<file path="src/rtl/reg_load_arbiter.sv">
// Round-robin arbiter loading one of four 4-bit requester lanes into a shared
// register, one load slot per prescaler wrap (every 2^DIV_W clocks).
module reg_load_arbiter #(
    parameter int unsigned DIV_W = 26
) (
    input  logic        clk,
    input  logic        reset,
    input  logic [3:0]  req,
    input  logic [15:0] din,
    input  logic        clr,
    output logic [3:0]  dout,
    output logic [3:0]  gnt,
    output logic [1:0]  owner,
    output logic        dvalid,
    output logic        tick
);

    typedef enum logic {
        ST_WAIT  = 1'b0,
        ST_GRANT = 1'b1
    } state_t;

    state_t           r_state;
    state_t           w_state_nxt;
    logic [DIV_W-1:0] r_presc;
    logic [3:0]       r_dout;
    logic [3:0]       r_gnt;
    logic [1:0]       r_owner;
    logic [1:0]       r_ptr;
    logic             r_dvalid;

    logic [3:0]       w_dout_nxt;
    logic [3:0]       w_gnt_nxt;
    logic [1:0]       w_owner_nxt;
    logic [1:0]       w_ptr_nxt;
    logic             w_dvalid_nxt;
    logic             w_tick;
    logic             w_hit;
    logic [1:0]       w_sel;
    logic [1:0]       w_idx;

    assign w_tick = &r_presc;
    assign tick   = w_tick;
    assign dout   = r_dout;
    assign gnt    = r_gnt;
    assign owner  = r_owner;
    assign dvalid = r_dvalid;

    // Round-robin search starting just after the last winner; ptr itself is tried last.
    always_comb begin
        w_sel = r_ptr;
        w_hit = 1'b0;
        w_idx = r_ptr;
        for (int k = 1; k <= 4; k++) begin
            w_idx = r_ptr + 2'(k);
            if (!w_hit && req[w_idx]) begin
                w_hit = 1'b1;
                w_sel = w_idx;
            end
        end
    end

    // Next-state and next-output logic; clr always beats a load slot.
    always_comb begin
        w_state_nxt  = r_state;
        w_dout_nxt   = r_dout;
        w_gnt_nxt    = 4'b0000;
        w_owner_nxt  = r_owner;
        w_ptr_nxt    = r_ptr;
        w_dvalid_nxt = r_dvalid;
        case (r_state)
            ST_WAIT: begin
                if (clr) begin
                    w_dout_nxt   = 4'h0;
                    w_dvalid_nxt = 1'b0;
                end else if (w_tick && w_hit) begin
                    w_state_nxt  = ST_GRANT;
                    w_dout_nxt   = din[4*w_sel +: 4];
                    w_gnt_nxt    = 4'b0001 << w_sel;
                    w_owner_nxt  = w_sel;
                    w_ptr_nxt    = w_sel;
                    w_dvalid_nxt = 1'b1;
                end
            end
            ST_GRANT: begin
                w_state_nxt = ST_WAIT;
                if (clr) begin
                    w_dout_nxt   = 4'h0;
                    w_dvalid_nxt = 1'b0;
                end
            end
            default: w_state_nxt = ST_WAIT;
        endcase
    end

    always_ff @(posedge clk or negedge reset) begin
        if (!reset) begin
            r_state <= ST_WAIT;
        end else begin
            r_state <= w_state_nxt;
        end
    end

    // Datapath registers; ptr resets to 3 so requester 0 wins the first slot.
    always_ff @(posedge clk or negedge reset) begin
        if (!reset) begin
            r_presc  <= '0;
            r_dout   <= 4'h0;
            r_gnt    <= 4'b0000;
            r_owner  <= 2'd0;
            r_ptr    <= 2'd3;
            r_dvalid <= 1'b0;
        end else begin
            r_presc  <= r_presc + DIV_W'(1);
            r_dout   <= w_dout_nxt;
            r_gnt    <= w_gnt_nxt;
            r_owner  <= w_owner_nxt;
            r_ptr    <= w_ptr_nxt;
            r_dvalid <= w_dvalid_nxt;
        end
    end

endmodule

</file>
<file path="config.mk">
export PLATFORM = ihp-sg13g2
export DESIGN_NAME = reg_load_arbiter
export DESIGN_NICKNAME = d
export VERILOG_FILES = /design/src/rtl/reg_load_arbiter.sv
export SDC_FILE = /design/constraint.sdc
export NUM_CORES = 1
export LEC_CHECK = 0
export ABC_AREA = 0
export BUFFER_PORTS_ARGS = -buffer_cell sg13g2_buf_4
export CAP_MARGIN = 40
export CORE_MARGIN = 20
export CORE_UTILIZATION = 60
export CTS_BUF_LIST = sg13g2_buf_8
export CTS_CLUSTER_DIAMETER = 150
export CTS_CLUSTER_SIZE = 6
export DETAILED_ROUTE_END_ITERATION = 12
export GPL_ROUTABILITY_DRIVEN = 0
export PLACE_DENSITY = 0.89
export SYNTH_ARGS = -nofsm -noshare
export SYNTH_HDL_FRONTEND = slang
export SYNTH_SLANG_ARGS = --single-unit
export TNS_END_PERCENT = 20
</file>
<file path="constraint.sdc">
create_clock -name clk -period 2.51 [get_ports clk]
set_clock_uncertainty 0.15 [all_clocks]
set_input_delay 0.1255 -clock clk [delete_from_list [all_inputs] [get_ports clk]]
set_output_delay 0.1255 -clock clk [all_outputs]
set_load 0.01 [all_outputs]
</file>
## After elaboration in Yosys (flattened, before gate mapping)

Cells that the tools add are included.

| storage, ports and cells | value |
|---|---|
| bits in registers | 40 |
| output and inout bits | 12 |
| input bits | 23 |

| operators by class | value |
|---|---|
| shift operators | 2 |
| multiplexer cells | 30 |
| equality and inequality tests | 2 |
| reductions and logical operators | 10 |
| bitwise logic cells | 2 |
| $add $sub $neg | 4 |
| magnitude comparators | 4 |

Operators with widths:

| operator | count |
|---|---|
| $add 26x1->26 const B | 1 |
| $reduce_and 26->1 | 1 |
| $mux 4 | 6 |
| $shiftx 16x5->4 | 1 |
| $mux 1 | 13 |
| $lt 2x3->1 const B | 4 |
| $bmux 1 s2 | 4 |
| $mux 2 | 4 |
| $pmux 4 s2 | 1 |
| $add 2x2->2 const B | 2 |
| $logic_and 1x1->1 | 4 |
| $pmux 1 s2 | 2 |
| $shl 1x2->4 const A | 1 |
| $logic_not 1->1 | 3 |
| $ne 3x3->1 const B | 1 |
| $reduce_and 3->1 | 1 |
| $add 2x1->2 const B | 1 |
| $ne 2x2->1 const B | 1 |
| $not 1->1 | 2 |
| $reduce_and 2->1 | 1 |

## Logic depth before layout (Yosys ltp)

Gate-level depths: netlist (run 1).

| depth | value |
|---|---|
| word-level depth | 17 |
| mapped depth | 6 |

## Least setup slack after synthesis (run 1)

OpenSTA, ideal clock, no wires.

| timing | value |
|---|---|
| kind | register -> register |
| start | register r_presc[0] |
| end | register r_owner[1] (netlist: owner[1]) |
| stages on the path, launching flop included | 6 |
| arrival | 1.199 ns |
| setup time | 0.123 ns |
| setup slack | 1.039 ns |
| required time | 2.237 ns |
| clock period less this slack | 1.471 ns |
| path through | dfrbpq_1 > nand4_1 > nor2_2 > nand4_1 > nor2_2 > mux2_1 |

| between the ends | value |
|---|---|
| word-level cells in the longest chain between the ends | 3 |

RTL lines:

| what | line | RTL |
|---|---|---|
| start, declared | 25 | `logic [DIV_W-1:0] r_presc;` |
| start signal, assigned | 114 | `r_presc <= r_presc + DIV_W'(1);` |
| $reduce_and 26->1 | 42 | `assign w_tick = &r_presc;` |
| $logic_and 1x1->1 | 76 | `end else if (w_tick && w_hit) begin` |
| $reduce_and 3->1 (no line) | - |  |
| end signal, assigned | 117 | `r_owner <= w_owner_nxt;` |
| end, declared | 28 | `logic [1:0] r_owner;` |

No other way between the ends.
A chain may end at the register's enable or synchronous reset.

## Worst setup path after layout (run 1)

| timing | value |
|---|---|
| start | register r_presc[0] |
| end | output port tick |

| between the ends | value |
|---|---|
| word-level cells in the longest chain between the ends | 1 |

RTL lines:

| what | line | RTL |
|---|---|---|
| $reduce_and 26->1 | 42 |  |
| end, declared | 15 | `output logic tick` |

No other way between the ends.

==> flow_summary.toml, run 1 <==
[outcome]
outcome = "completed"

[cts]
worstSkewPairLatency_ns = 0.17
cts.hold.buffers_added = 0
clockBufferDepth = 2
cts_repair_resize_count = 0
h-tree-depth = 3
cts_tree = "built"
cts_sinks = 40
tritoncts.num_buffers = 9
clk_root_buffer_cell = "buf_8"
clkTransAtPathRegs_ns = 0.03
postCtsSetupRepairBufs = 0

[critical_path]
cp_num_buf_inv = 1
criticalPathCategory = "reg -> out"
slowest_stage = "nand4_1"
startpoint_type = "register"
critical_path.max_fanout = 5
critPathRequiredTime_ns = 2.23
cp_slowest_stage_delay_ns = 0.33
critical_path_arrival_ns = 1.59
setup.worst_path.end_class = "output pin"
worst_path_dominant_cell_family = "simple AND/OR/NAND/NOR gates"
worstPathCellList = "nand4_1, nor4_2, nand3_1, nor3_1, buf_4"

[synth]
yosys_warnings = 1
post_synth_main_area_contributors = "dfrbpq_1 (57%), xnor2_1 (6.8%), mux4_1 (4.5%)"
synthesis.nets = 197
syn_inst = 174
synth_ff_type = "dfrbpq_1"
avgSynthCellArea_um2 = 19.60
synth_seq_cells = 40
synth_cell_types = 24
post-synth-top-area-fraction_pct = 57.45
synth_top_area_cell = "dfrbpq_1"
synth.yosys.seq_area_share_pct = 57.45
syn-cell-area_um2 = 3411

[floorplan]
design.portCount = 35
well_tap_count = 0
floorplan.die.height_um = 115.4
die_area_um2 = 13320
core_um2 = 5378
rows = 19
chipWidth_um = 115.4
initial_utilization_pct = 63.43

[worst_hold_path]
hold_path.class = "in -> async"

[final_layout]
seq_area_um2 = 1960
fin_nets = 246
most-common-layout-cells = "dfrbpq_1 (40), buf_4 (34), xnor2_1 (16)"
utilization_pct = 77.09
area_delta_synth_final_pct = 21.54
fillerInstances = 205
final_layout_size_suffix_gt1_share_pct = 21.27
insertedDiodeCount = 0
area_of_the_multi_input_gates_um2 = 1364
layout_commonest_cell = "dfrbpq_1"
finish.cell_count_without_fillers = 221

[route]
drt-vias-per-instance = 6.475
wirelength_per_cell_um = 27.45
drtAntennaViolNets = 0
vias = 1431
number_of_drc_violations_after_detailed_routing_iteration_0 = 146
detail_route.wirelength_um = 6067
detail_route.drc_violations = 0
number_of_iterations_in_the_first_detailed_routing_pass = 4

[timing]
fanout_violations = 0
worst_slew_pin_slew_ns = 0.5302
peak_clock_frequency_supported_by_timing_ghz = 0.5349
grt_setup_unrepaired = "false"
timing_hold_violations_final = 0
portion_of_the_clock_cycle_consumed_by_the_worst_path_in_the_final_layout_pct = 74.48
minimum_period_implied_by_the_final_worst_setup_slack_ns = 1.869
final-setup-viol-count = 0
slew_headroom_pct = 78.86
worst_slack_ns = 0.6406
slew_violations = 0
setup_total_negative_slack_ns = 0

[job]
maxCapViolations = 0

[pwr]
netSwitchingFraction_pct = 13.11
p_switching_mw = 0.1728
power.combinational.fraction_pct = 3.7
vdd_drop_max_mv = 1.747
p_clk_share_pct = 31.5
power_frac_seq_pct = 64.8
p_int_mw = 1.145
p_leak_nw = 110.8
p_per_area_nw_per_um2 = 317.9

[grt]
grt_pass1_wl_um = 9662
grt_remaining_overflow = 0
global_route.usage.total_pct = 6.565
grt_start_max_net_pins = 9
antenna_violations_before_repair = 0
via_count_of_the_first_global_routing_pass = 1509

[place]
detailedPlacementHpwl_um = 4570
port_buffers = 34
place.detailed.instances = 212
detailedPlace.worstSlack_ns = 0.7272
-- cell families (layout without fill, tap and decap cells) --
kind of cell,count (synthesis),in the layout,share of synthesized area [%]
compound gates,12,12,3.723
simple gates,76,76,20.11
flops,40,40,57.45
buf+inv,15,62,2.553
mux,6,6,5.532
xor+xnor,25,25,10.64
-- metal layers --
layer / share of wire [%] / GRT usage (%) / wire [um]
Metal3: 40 / 9.108 / 2405
Metal4: 3.2 / 0.03521 / 195
Metal5: 0 / 0 / 0
Metal2: 57 / 18.35 / 3466
-- power by group through the flow --
stage          sequential (mW)  clock [mW]  combinational (mW)
6_report                 0.854       0.415              0.0488
3_3_place_gp             0.861           0              0.0469
5_1_grt                  0.854       0.441              0.0516
3_5_place_dp             0.861           0              0.0486
2_1_floorplan            0.862           0              0.0161
4_1_cts                  0.854       0.420              0.0489
-- synth_stat cells (2+ instances only) --
cell / n
xnor2_1: 16
nor3_1: 11
nor2b_1: 5
mux4_1: 4
inv_1: 12
nor4_1: 3
or2_1: 2
o21ai_1: 2
a21o_1: 5
buf_1: 3
nand2_1: 15
mux2_1: 2
nand3_1: 8
and2_1: 10
xor2_1: 9
nor2_2: 2
a21oi_1: 5
nand4_1: 7
nor2_1: 9
dfrbpq_1: 40
-- path summary, 6_finish.rpt --
path | end | slack (ns) | startpoint | cells after the start
setup / recovery | tick | 0.64 | r_presc[0] | 5
hold / removal | dout[3] | 0.02 | reset | 1
setup reg to reg | r_ptr[1] | 0.66 | r_presc[21] | 5
hold reg to reg | r_presc[25] | 0.13 | r_presc[25] | 1
max in group asynchronous | r_presc[24] | 1.47 | reset | 4
min in group clk | dout[0] | 0.09 | clr | 4
-- final cells by class --
cell class / instances / share of cell area (%)
flip-flops and latches: 40 / 47.26
multi-input cells: 119 / 32.91
inverters: 12 / 1.575
clock buffers: 9 / 5.120
repair buffers: 41 / 13.13
-- flip-flops by register name, summed over array words and instances, names as in the netlist --
signal   count
dout         4
dvalid       1
gnt          4
owner        2
r_presc     26
r_ptr        2
r_state      1
-- stage by stage --
stage	hold WS (ns)	area (um2)	total power [mW]
final	0.02391	4146	1.318
after global routing	0.01872	4146	1.346
after CTS	0.02040	4146	1.323
after detailed placement	0.1206	3934	0.9101
after global placement	0.1184	3934	0.9083
after floorplan	0.07251	3411	0.8782
No activity file was read; power rests on OpenSTA's default activity.
==> run 2: changes to the inputs <==
--- a/config.mk
+++ b/config.mk
@@ -5,17 +5,17 @@
 export SDC_FILE = /design/constraint.sdc
 export NUM_CORES = 1
 export LEC_CHECK = 0
-export ABC_AREA = 0
+export ABC_AREA = 1
 export BUFFER_PORTS_ARGS = -buffer_cell sg13g2_buf_4
 export CAP_MARGIN = 40
 export CORE_MARGIN = 20
-export CORE_UTILIZATION = 60
+export CORE_UTILIZATION = 52
 export CTS_BUF_LIST = sg13g2_buf_8
 export CTS_CLUSTER_DIAMETER = 150
 export CTS_CLUSTER_SIZE = 6
 export DETAILED_ROUTE_END_ITERATION = 12
 export GPL_ROUTABILITY_DRIVEN = 0
-export PLACE_DENSITY = 0.89
+export PLACE_DENSITY = 0.81
 export SYNTH_ARGS = -nofsm -noshare
 export SYNTH_HDL_FRONTEND = slang
 export SYNTH_SLANG_ARGS = --single-unit
==> constraint.sdc (replaced) <==
create_clock -name clk -period 1.7 [get_ports clk]
set_clock_uncertainty 0.15 [all_clocks]
set_input_delay 0.085 -clock clk [delete_from_list [all_inputs] [get_ports clk]]
set_output_delay 0.085 -clock clk [all_outputs]
set_load 0.01 [all_outputs]
==> run 2 against run 1 <==
  * The flow now finishes with violations (negative setup slack)
  * Register-to-register slack worse by 0.69 ns
  * Combinational power grew to 3.6 times the previous value
  * Worst setup slack worse by 0.69 ns
  * Count of clock-buffer cells in the layout unchanged
  * Utilization decreased by 5.7 points
  * Routed wire length rose by 5.2%
  * Die area increased by 14%
  * Global-route usage is 0.71 points lower
  * Critical endpoint unchanged
  * Largest cell class unchanged
  * Largest power group unchanged
==> flow_summary.toml, run 2 <==
[pwr]
p_leak_nw = 151.3
vdd_drop_max_mv = 6.956
fin_total_pwr_mw = 2.048
p_per_area_nw_per_um2 = 435.4

[final_layout]
insertedDiodeCount = 0
fillerInstances = 306
final_layout_size_suffix_gt1_share_pct = 25.57
layout_commonest_cell = "dfrbpq_1"
largest_register_by_flop_count = "r_presc"
fin_nets = 330
finish.cell_count_without_fillers = 305
utilization_pct = 71.35
largest_register_ffs = 26
area_delta_synth_final_pct = 29.92
most-common-layout-cells = "dfrbpq_1 (38), buf_4 (35), inv_1 (31)"

[timing]
slew_headroom_pct = 87.65
slew_violations = 0
worst_slew_pin_slew_ns = 0.3096
timing_hold_violations_final = 0
fanout_violations = 0
final-setup-viol-count = 5
peak_clock_frequency_supported_by_timing_ghz = 0.5718
portion_of_the_clock_cycle_consumed_by_the_worst_path_in_the_final_layout_pct = 102.9
minimum_period_implied_by_the_final_worst_setup_slack_ns = 1.749
grt_setup_unrepaired = "true"
worst_slack_ns = -0.04886

[cts]
clk_root_buffer_cell = "buf_8"
cts_sinks = 40
clockBufferDepth = 2
cts_tree = "built"
clkTransAtPathRegs_ns = 0.03
tritoncts.num_buffers = 9
h-tree-depth = 3
worstSkewPairLatency_ns = 0.17

[grt]
grt_remaining_overflow = 0
grt_pass1_wl_um = 9964
via_count_of_the_first_global_routing_pass = 1748
antenna_violations_before_repair = 0
global_route.usage.total_pct = 5.859
grt_start_max_net_pins = 9

[worst_hold_path]
hold_path.class = "in -> reg"
hold_path_depth = 6
start_point_of_the_worst_min_delay_path = "din[3]"
hold-path-endpoint = "dout[3]"

[outcome]
outcome = "finished with violations"
violations = "negative setup slack"

[synth]
syn_inst = 229
synth_most_common_cell = "dfrbpq_1"
synth_cell_types = 20
synth_ff_type = "dfrbpq_1"
synth_seq_cells = 40
yosys_warnings = 1
synth_top_area_cell = "dfrbpq_1"
synth_commonest_cells = "dfrbpq_1 (40), nand2_1 (36), inv_1 (33), nor2_1 (25), nor2b_1 (23)"
avgSynthCellArea_um2 = 15.81
synth.yosys.seq_area_share_pct = 54.14
post-synth-top-area-fraction_pct = 54.14
syn-cell-area_um2 = 3620
synthesis.nets = 252
post_synth_main_area_contributors = "dfrbpq_1 (54%), nand2_1 (7.2%), xnor2_1 (6.8%)"

[critical_path]
worstReg2RegStart = "r_presc[1]"
setup.worst_path.end_class = "output pin"
timing.critical_path.depth = 10
timing.critical_path.mode_cell = "nor3_2"
cp_slowest_stage_delay_ns = 0.19
critPathRequiredTime_ns = 1.46
worstPathCellList = "nand2_2, nor3_2, nand4_1, nor3_2, nand3_1, nor3_2, nand3_1, buf_1, inv_1, buf_4"
reg2regPathDepth = 11
slowest_stage = "dfrbpq_2"
startpoint_type = "register"
criticalPathCategory = "reg -> out"
worst_reg2reg_endpoint = "gnt[0]"
cp_num_buf_inv = 3
setup.reg_to_reg.worst_slack_ns = -0.03
critical_path_arrival_ns = 1.51
critical_path.max_fanout = 3
worst_path_dominant_cell_family = "simple AND/OR/NAND/NOR gates"

[job]
maxCapViolations = 0

[route]
number_of_drc_violations_after_detailed_routing_iteration_0 = 88
drt-vias-per-instance = 5.485
vias = 1673
detail_route.wirelength_um = 6384
routed_length_on_metal3_um = 2751
wirelength_per_cell_um = 20.93
metal4WireLength_um = 86
routedLengthmetal2_um = 3545
drtAntennaViolNets = 0
number_of_iterations_in_the_first_detailed_routing_pass = 4
detail_route.drc_violations = 0

[floorplan]
rows = 21
floorplan.die.height_um = 123.4
well_tap_count = 0
die_area_um2 = 15240
core_um2 = 6592
initial_utilization_pct = 54.91
chipWidth_um = 123.4
design.portCount = 35

[place]
detailedPlacementHpwl_um = 4736
port_buffers = 34
place.detailed.instances = 284
## run 2: worst reg2reg max path: cells and delay by family (launching register included)
kind                   cells  stage delay [ns]
AND/OR/NAND/NOR           10             1.14
flip-flops                 1             0.19
buffers and inverters      1             0.12
## run 2: worst max-delay path by stage
| stage | from | endpoint | slack (ns) |
|---|---|---|---|
| 5_1_grt | r_presc[1] | tick | -0.19 |
| 3_3_place_gp | r_ptr[0] | dout[0] | 0.02 |
| 3_5_place_dp | r_presc[6] | gnt[1] | -0.002 |
| 4_1_cts | r_ptr[0] | dout[1] | 0.003 |
| 2_1_floorplan | r_presc[0] | gnt[0] | -0.03 |
| 6_report | r_presc[1] | tick | -0.05 |
## run 2: layer usage
metal   track usage (%)  vias up  part of all wire, %
Metal4                0        0                  1.3
Metal3            9.563       22                   43
Metal5                0        -                    0
Metal2            14.45      750                   56
Metal1                -      901                    -
## run 2: kinds of logic after synthesis
family,share of synthesized area (%)
and+or+nand+nor,28.12
DFF,54.14
buffers and inverters,5.564
xor gates and xnor gates,8.421
AOI/OAI and AO/OA,3.258
muxes,0.5013
## run 2: cell type report
cell class / instances / area, um2 / area share [%]
Timing Repair Buffer: 69 / 800.2 / 17.01
Inverter: 33 / 183.3 / 3.897
Multi-Input combinational cell: 154 / 1544 / 32.83
Sequential cell: 40 / 1963 / 41.74
Clock buffer: 9 / 212.3 / 4.514
## run 2: timing repair
item                                    4_1_cts  5_1_grt
gates resized for setup                       0       23
pin swaps                                     1        7
hold buffers                                  1        0
setup buffers                                 1       10
endpoints found under the setup margin        2       19
hold endpoints to repair                      2        0
gates cloned                                  0        0
## run 2: metrics by stage
stage	setup slack [ns]	hold slack, ns	area (um2)	TNS [ns]
after floorplan	-0.03084	-0.01228	3627	-0.09145
after global placement	0.02364	0.08484	4300	0
after detailed placement	-0.001840	0.08778	4300	-0.002626
after global routing	-0.1869	0.1116	4703	-1.856
after CTS	0.002640	0.09849	4536	0
final	-0.04886	0.1077	4703	-0.1252
## run 2: power by group
group	internal (mW)	switching (mW)
logic	0.0804	0.0960
clock network	0.387	0.220
registers	1.26	0.00212
total	1.73	0.318
==> run 3: changes to the inputs <==
--- a/config.mk
+++ b/config.mk
@@ -16,6 +16,7 @@
 export DETAILED_ROUTE_END_ITERATION = 12
 export GPL_ROUTABILITY_DRIVEN = 0
 export PLACE_DENSITY = 0.81
+export SKIP_LAST_GASP = 1
 export SYNTH_ARGS = -nofsm -noshare
 export SYNTH_HDL_FRONTEND = slang
 export SYNTH_SLANG_ARGS = --single-unit
==> run 3 against run 2 <==
  * The flow still finishes with violations (negative setup slack)
  * Worst setup slack worse by 0.018 ns
  * Sequential power about the same
  * Global-route usage stayed put
  * First-iteration DRC count is 31% lower
  * Non-clock buffer count unchanged
  * Largest power group unchanged
==> flow_summary.toml, run 3 (synthesized netlist as in run 2, its figures left out) <==
[final_layout]
final_layout_size_suffix_gt1_share_pct = 24.26
layout_commonest_cell = "dfrbpq_1"
largest_register_by_flop_count = "r_presc"
area_delta_synth_final_pct = 29.47
insertedDiodeCount = 0
largest_register_ffs = 26
utilization_pct = 71.10
fillerInstances = 309
most-common-layout-cells = "dfrbpq_1 (38), buf_4 (35), inv_1 (31)"
fin_nets = 330

[timing]
minimum_period_implied_by_the_final_worst_setup_slack_ns = 1.766
grt_setup_unrepaired = "true"
portion_of_the_clock_cycle_consumed_by_the_worst_path_in_the_final_layout_pct = 103.9
timing_hold_violations_final = 0
final-setup-viol-count = 13
worst_hold_slack_ns = 0.1079
worst_slack_ns = -0.06638
fanout_violations = 0
slew_headroom_pct = 87.62
slew_violations = 0
peak_clock_frequency_supported_by_timing_ghz = 0.5661
worst_slew_pin_slew_ns = 0.3104
setup_total_negative_slack_ns = -0.2992

[critical_path]
setup.reg_to_reg.worst_slack_ns = -0.05
setup.worst_path.end_class = "output pin"
critical_path_arrival_ns = 1.53
slowest_stage = "dfrbpq_2"
criticalPathCategory = "reg -> out"
timing.critical_path.mode_cell = "nor3_2"
worst_reg2reg_endpoint = "gnt[2]"
cp_slowest_stage_delay_ns = 0.19
critical_path.max_fanout = 3
startpoint_type = "register"
reg2regPathDepth = 11
worstReg2RegStart = "r_presc[1]"
cp_num_buf_inv = 3
worstPathCellList = "nand2_2, nor3_2, nand4_1, nor3_2, nand3_1, nor3_2, nand3_1, buf_1, inv_1, buf_4"
worst_path_dominant_cell_family = "simple AND/OR/NAND/NOR gates"
critPathRequiredTime_ns = 1.46

[place]
detailedPlace.worstSlack_ns = -0.001840
detailedPlacementHpwl_um = 4736
port_buffers = 34

[cts]
worstSkewPairLatency_ns = 0.17
cts_sinks = 40
clk_root_buffer_cell = "buf_8"
clkTransAtPathRegs_ns = 0.03
cts_tree = "built"
h-tree-depth = 3
tritoncts.num_buffers = 9
clockBufferDepth = 2

[floorplan]
chipWidth_um = 123.4
well_tap_count = 0
die_area_um2 = 15240
rows = 21
core_um2 = 6592
initial_utilization_pct = 54.91
design.portCount = 35
floorplan.die.height_um = 123.4

[route]
drt-vias-per-instance = 5.485
drtAntennaViolNets = 0
wirelength_per_cell_um = 20.94
metal4WireLength_um = 63
detail_route.wirelength_um = 6386
routedLengthmetal2_um = 3546
vias = 1673
detail_route.drc_violations = 0
number_of_iterations_in_the_first_detailed_routing_pass = 4
number_of_drc_violations_after_detailed_routing_iteration_0 = 61
routed_length_on_metal3_um = 2776

[job]
maxCapViolations = 0

[worst_hold_path]
hold-path-endpoint = "dout[3]"
hold_path.class = "in -> reg"
hold_path_depth = 6
start_point_of_the_worst_min_delay_path = "din[3]"

[pwr]
p_per_area_nw_per_um2 = 436.9
vdd_drop_max_mv = 6.956
p_leak_nw = 151.8

[outcome]
outcome = "finished with violations"
violations = "negative setup slack"

[grt]
grt_pass1_wl_um = 9964
antenna_violations_before_repair = 0
grt_remaining_overflow = 0
via_count_of_the_first_global_routing_pass = 1748
grt_start_max_net_pins = 9
global_route.usage.total_pct = 5.859
[run 3: cell count changes in the layout (fill, tap and decap cells not counted)]
cell / before / now
nor2_2: 3 / 1
nor2_1: 22 / 24
buf_1: 29 / 30
nor3_2: 7 / 6
nor3_1: 5 / 6
buf_2: 2 / 1
[run 3: what timing repair did]
action / CTS / global route
setup endpoints to repair: 2 / 19
setup buffers: 1 / 10
pin swaps: 1 / 7
gates resized for setup: 0 / 19
hold buffers: 1 / 0
hold endpoints to repair: 2 / 0
[run 3: power by group]
| group | internal (mW) | switching, mW |
|---|---|---|
| logic | 0.0804 | 0.0952 |
| clock network | 0.387 | 0.220 |
| registers | 1.26 | 0.00212 |
[run 3: worst max path at each step]
stage | startpoint | end | slack [ns] | depth (start not counted)
after floorplan | r_presc[0] | gnt[0] | -0.03 | 10
after global placement | r_ptr[0] | dout[0] | 0.02 | 13
after detailed placement | r_presc[6] | gnt[1] | -0.002 | 11
after CTS | r_ptr[0] | dout[1] | 0.003 | 12
after global routing | r_presc[1] | tick | -0.20 | 10
final | r_presc[1] | tick | -0.07 | 10
[run 3: layer usage]
layer | part of all wire, % | GRT usage (%)
Metal2 | 56 | 14.45
Metal3 | 43 | 9.563
Metal4 | 0.99 | 0
Metal5 | 0 | 0
[run 3: tightest hold or removal path, delay by kind of cell]
| family | cells | cell delay [ns] |
|---|---|---|
| buffers and inverters | 1 | 0.06 |
| AND/OR/NAND/NOR | 5 | 0.25 |
[run 3: stage by stage]
step	area [um2]	power, mW	cells
after detailed placement	4300	1.427	284
after global routing	4687	2.109	305
final	4687	2.047	305
after CTS	4536	2.037	295
after global placement	4300	1.425	284
after floorplan	3627	1.356	229
[run 3: final cells by class]
class	count	area, um2	area share [%]
sequential	40	1963	41.89
multi-input combinational	154	1530	32.64
timing repair buffer	69	798.3	17.03
clock buffer	9	212.3	4.530
inverter	33	183.3	3.910
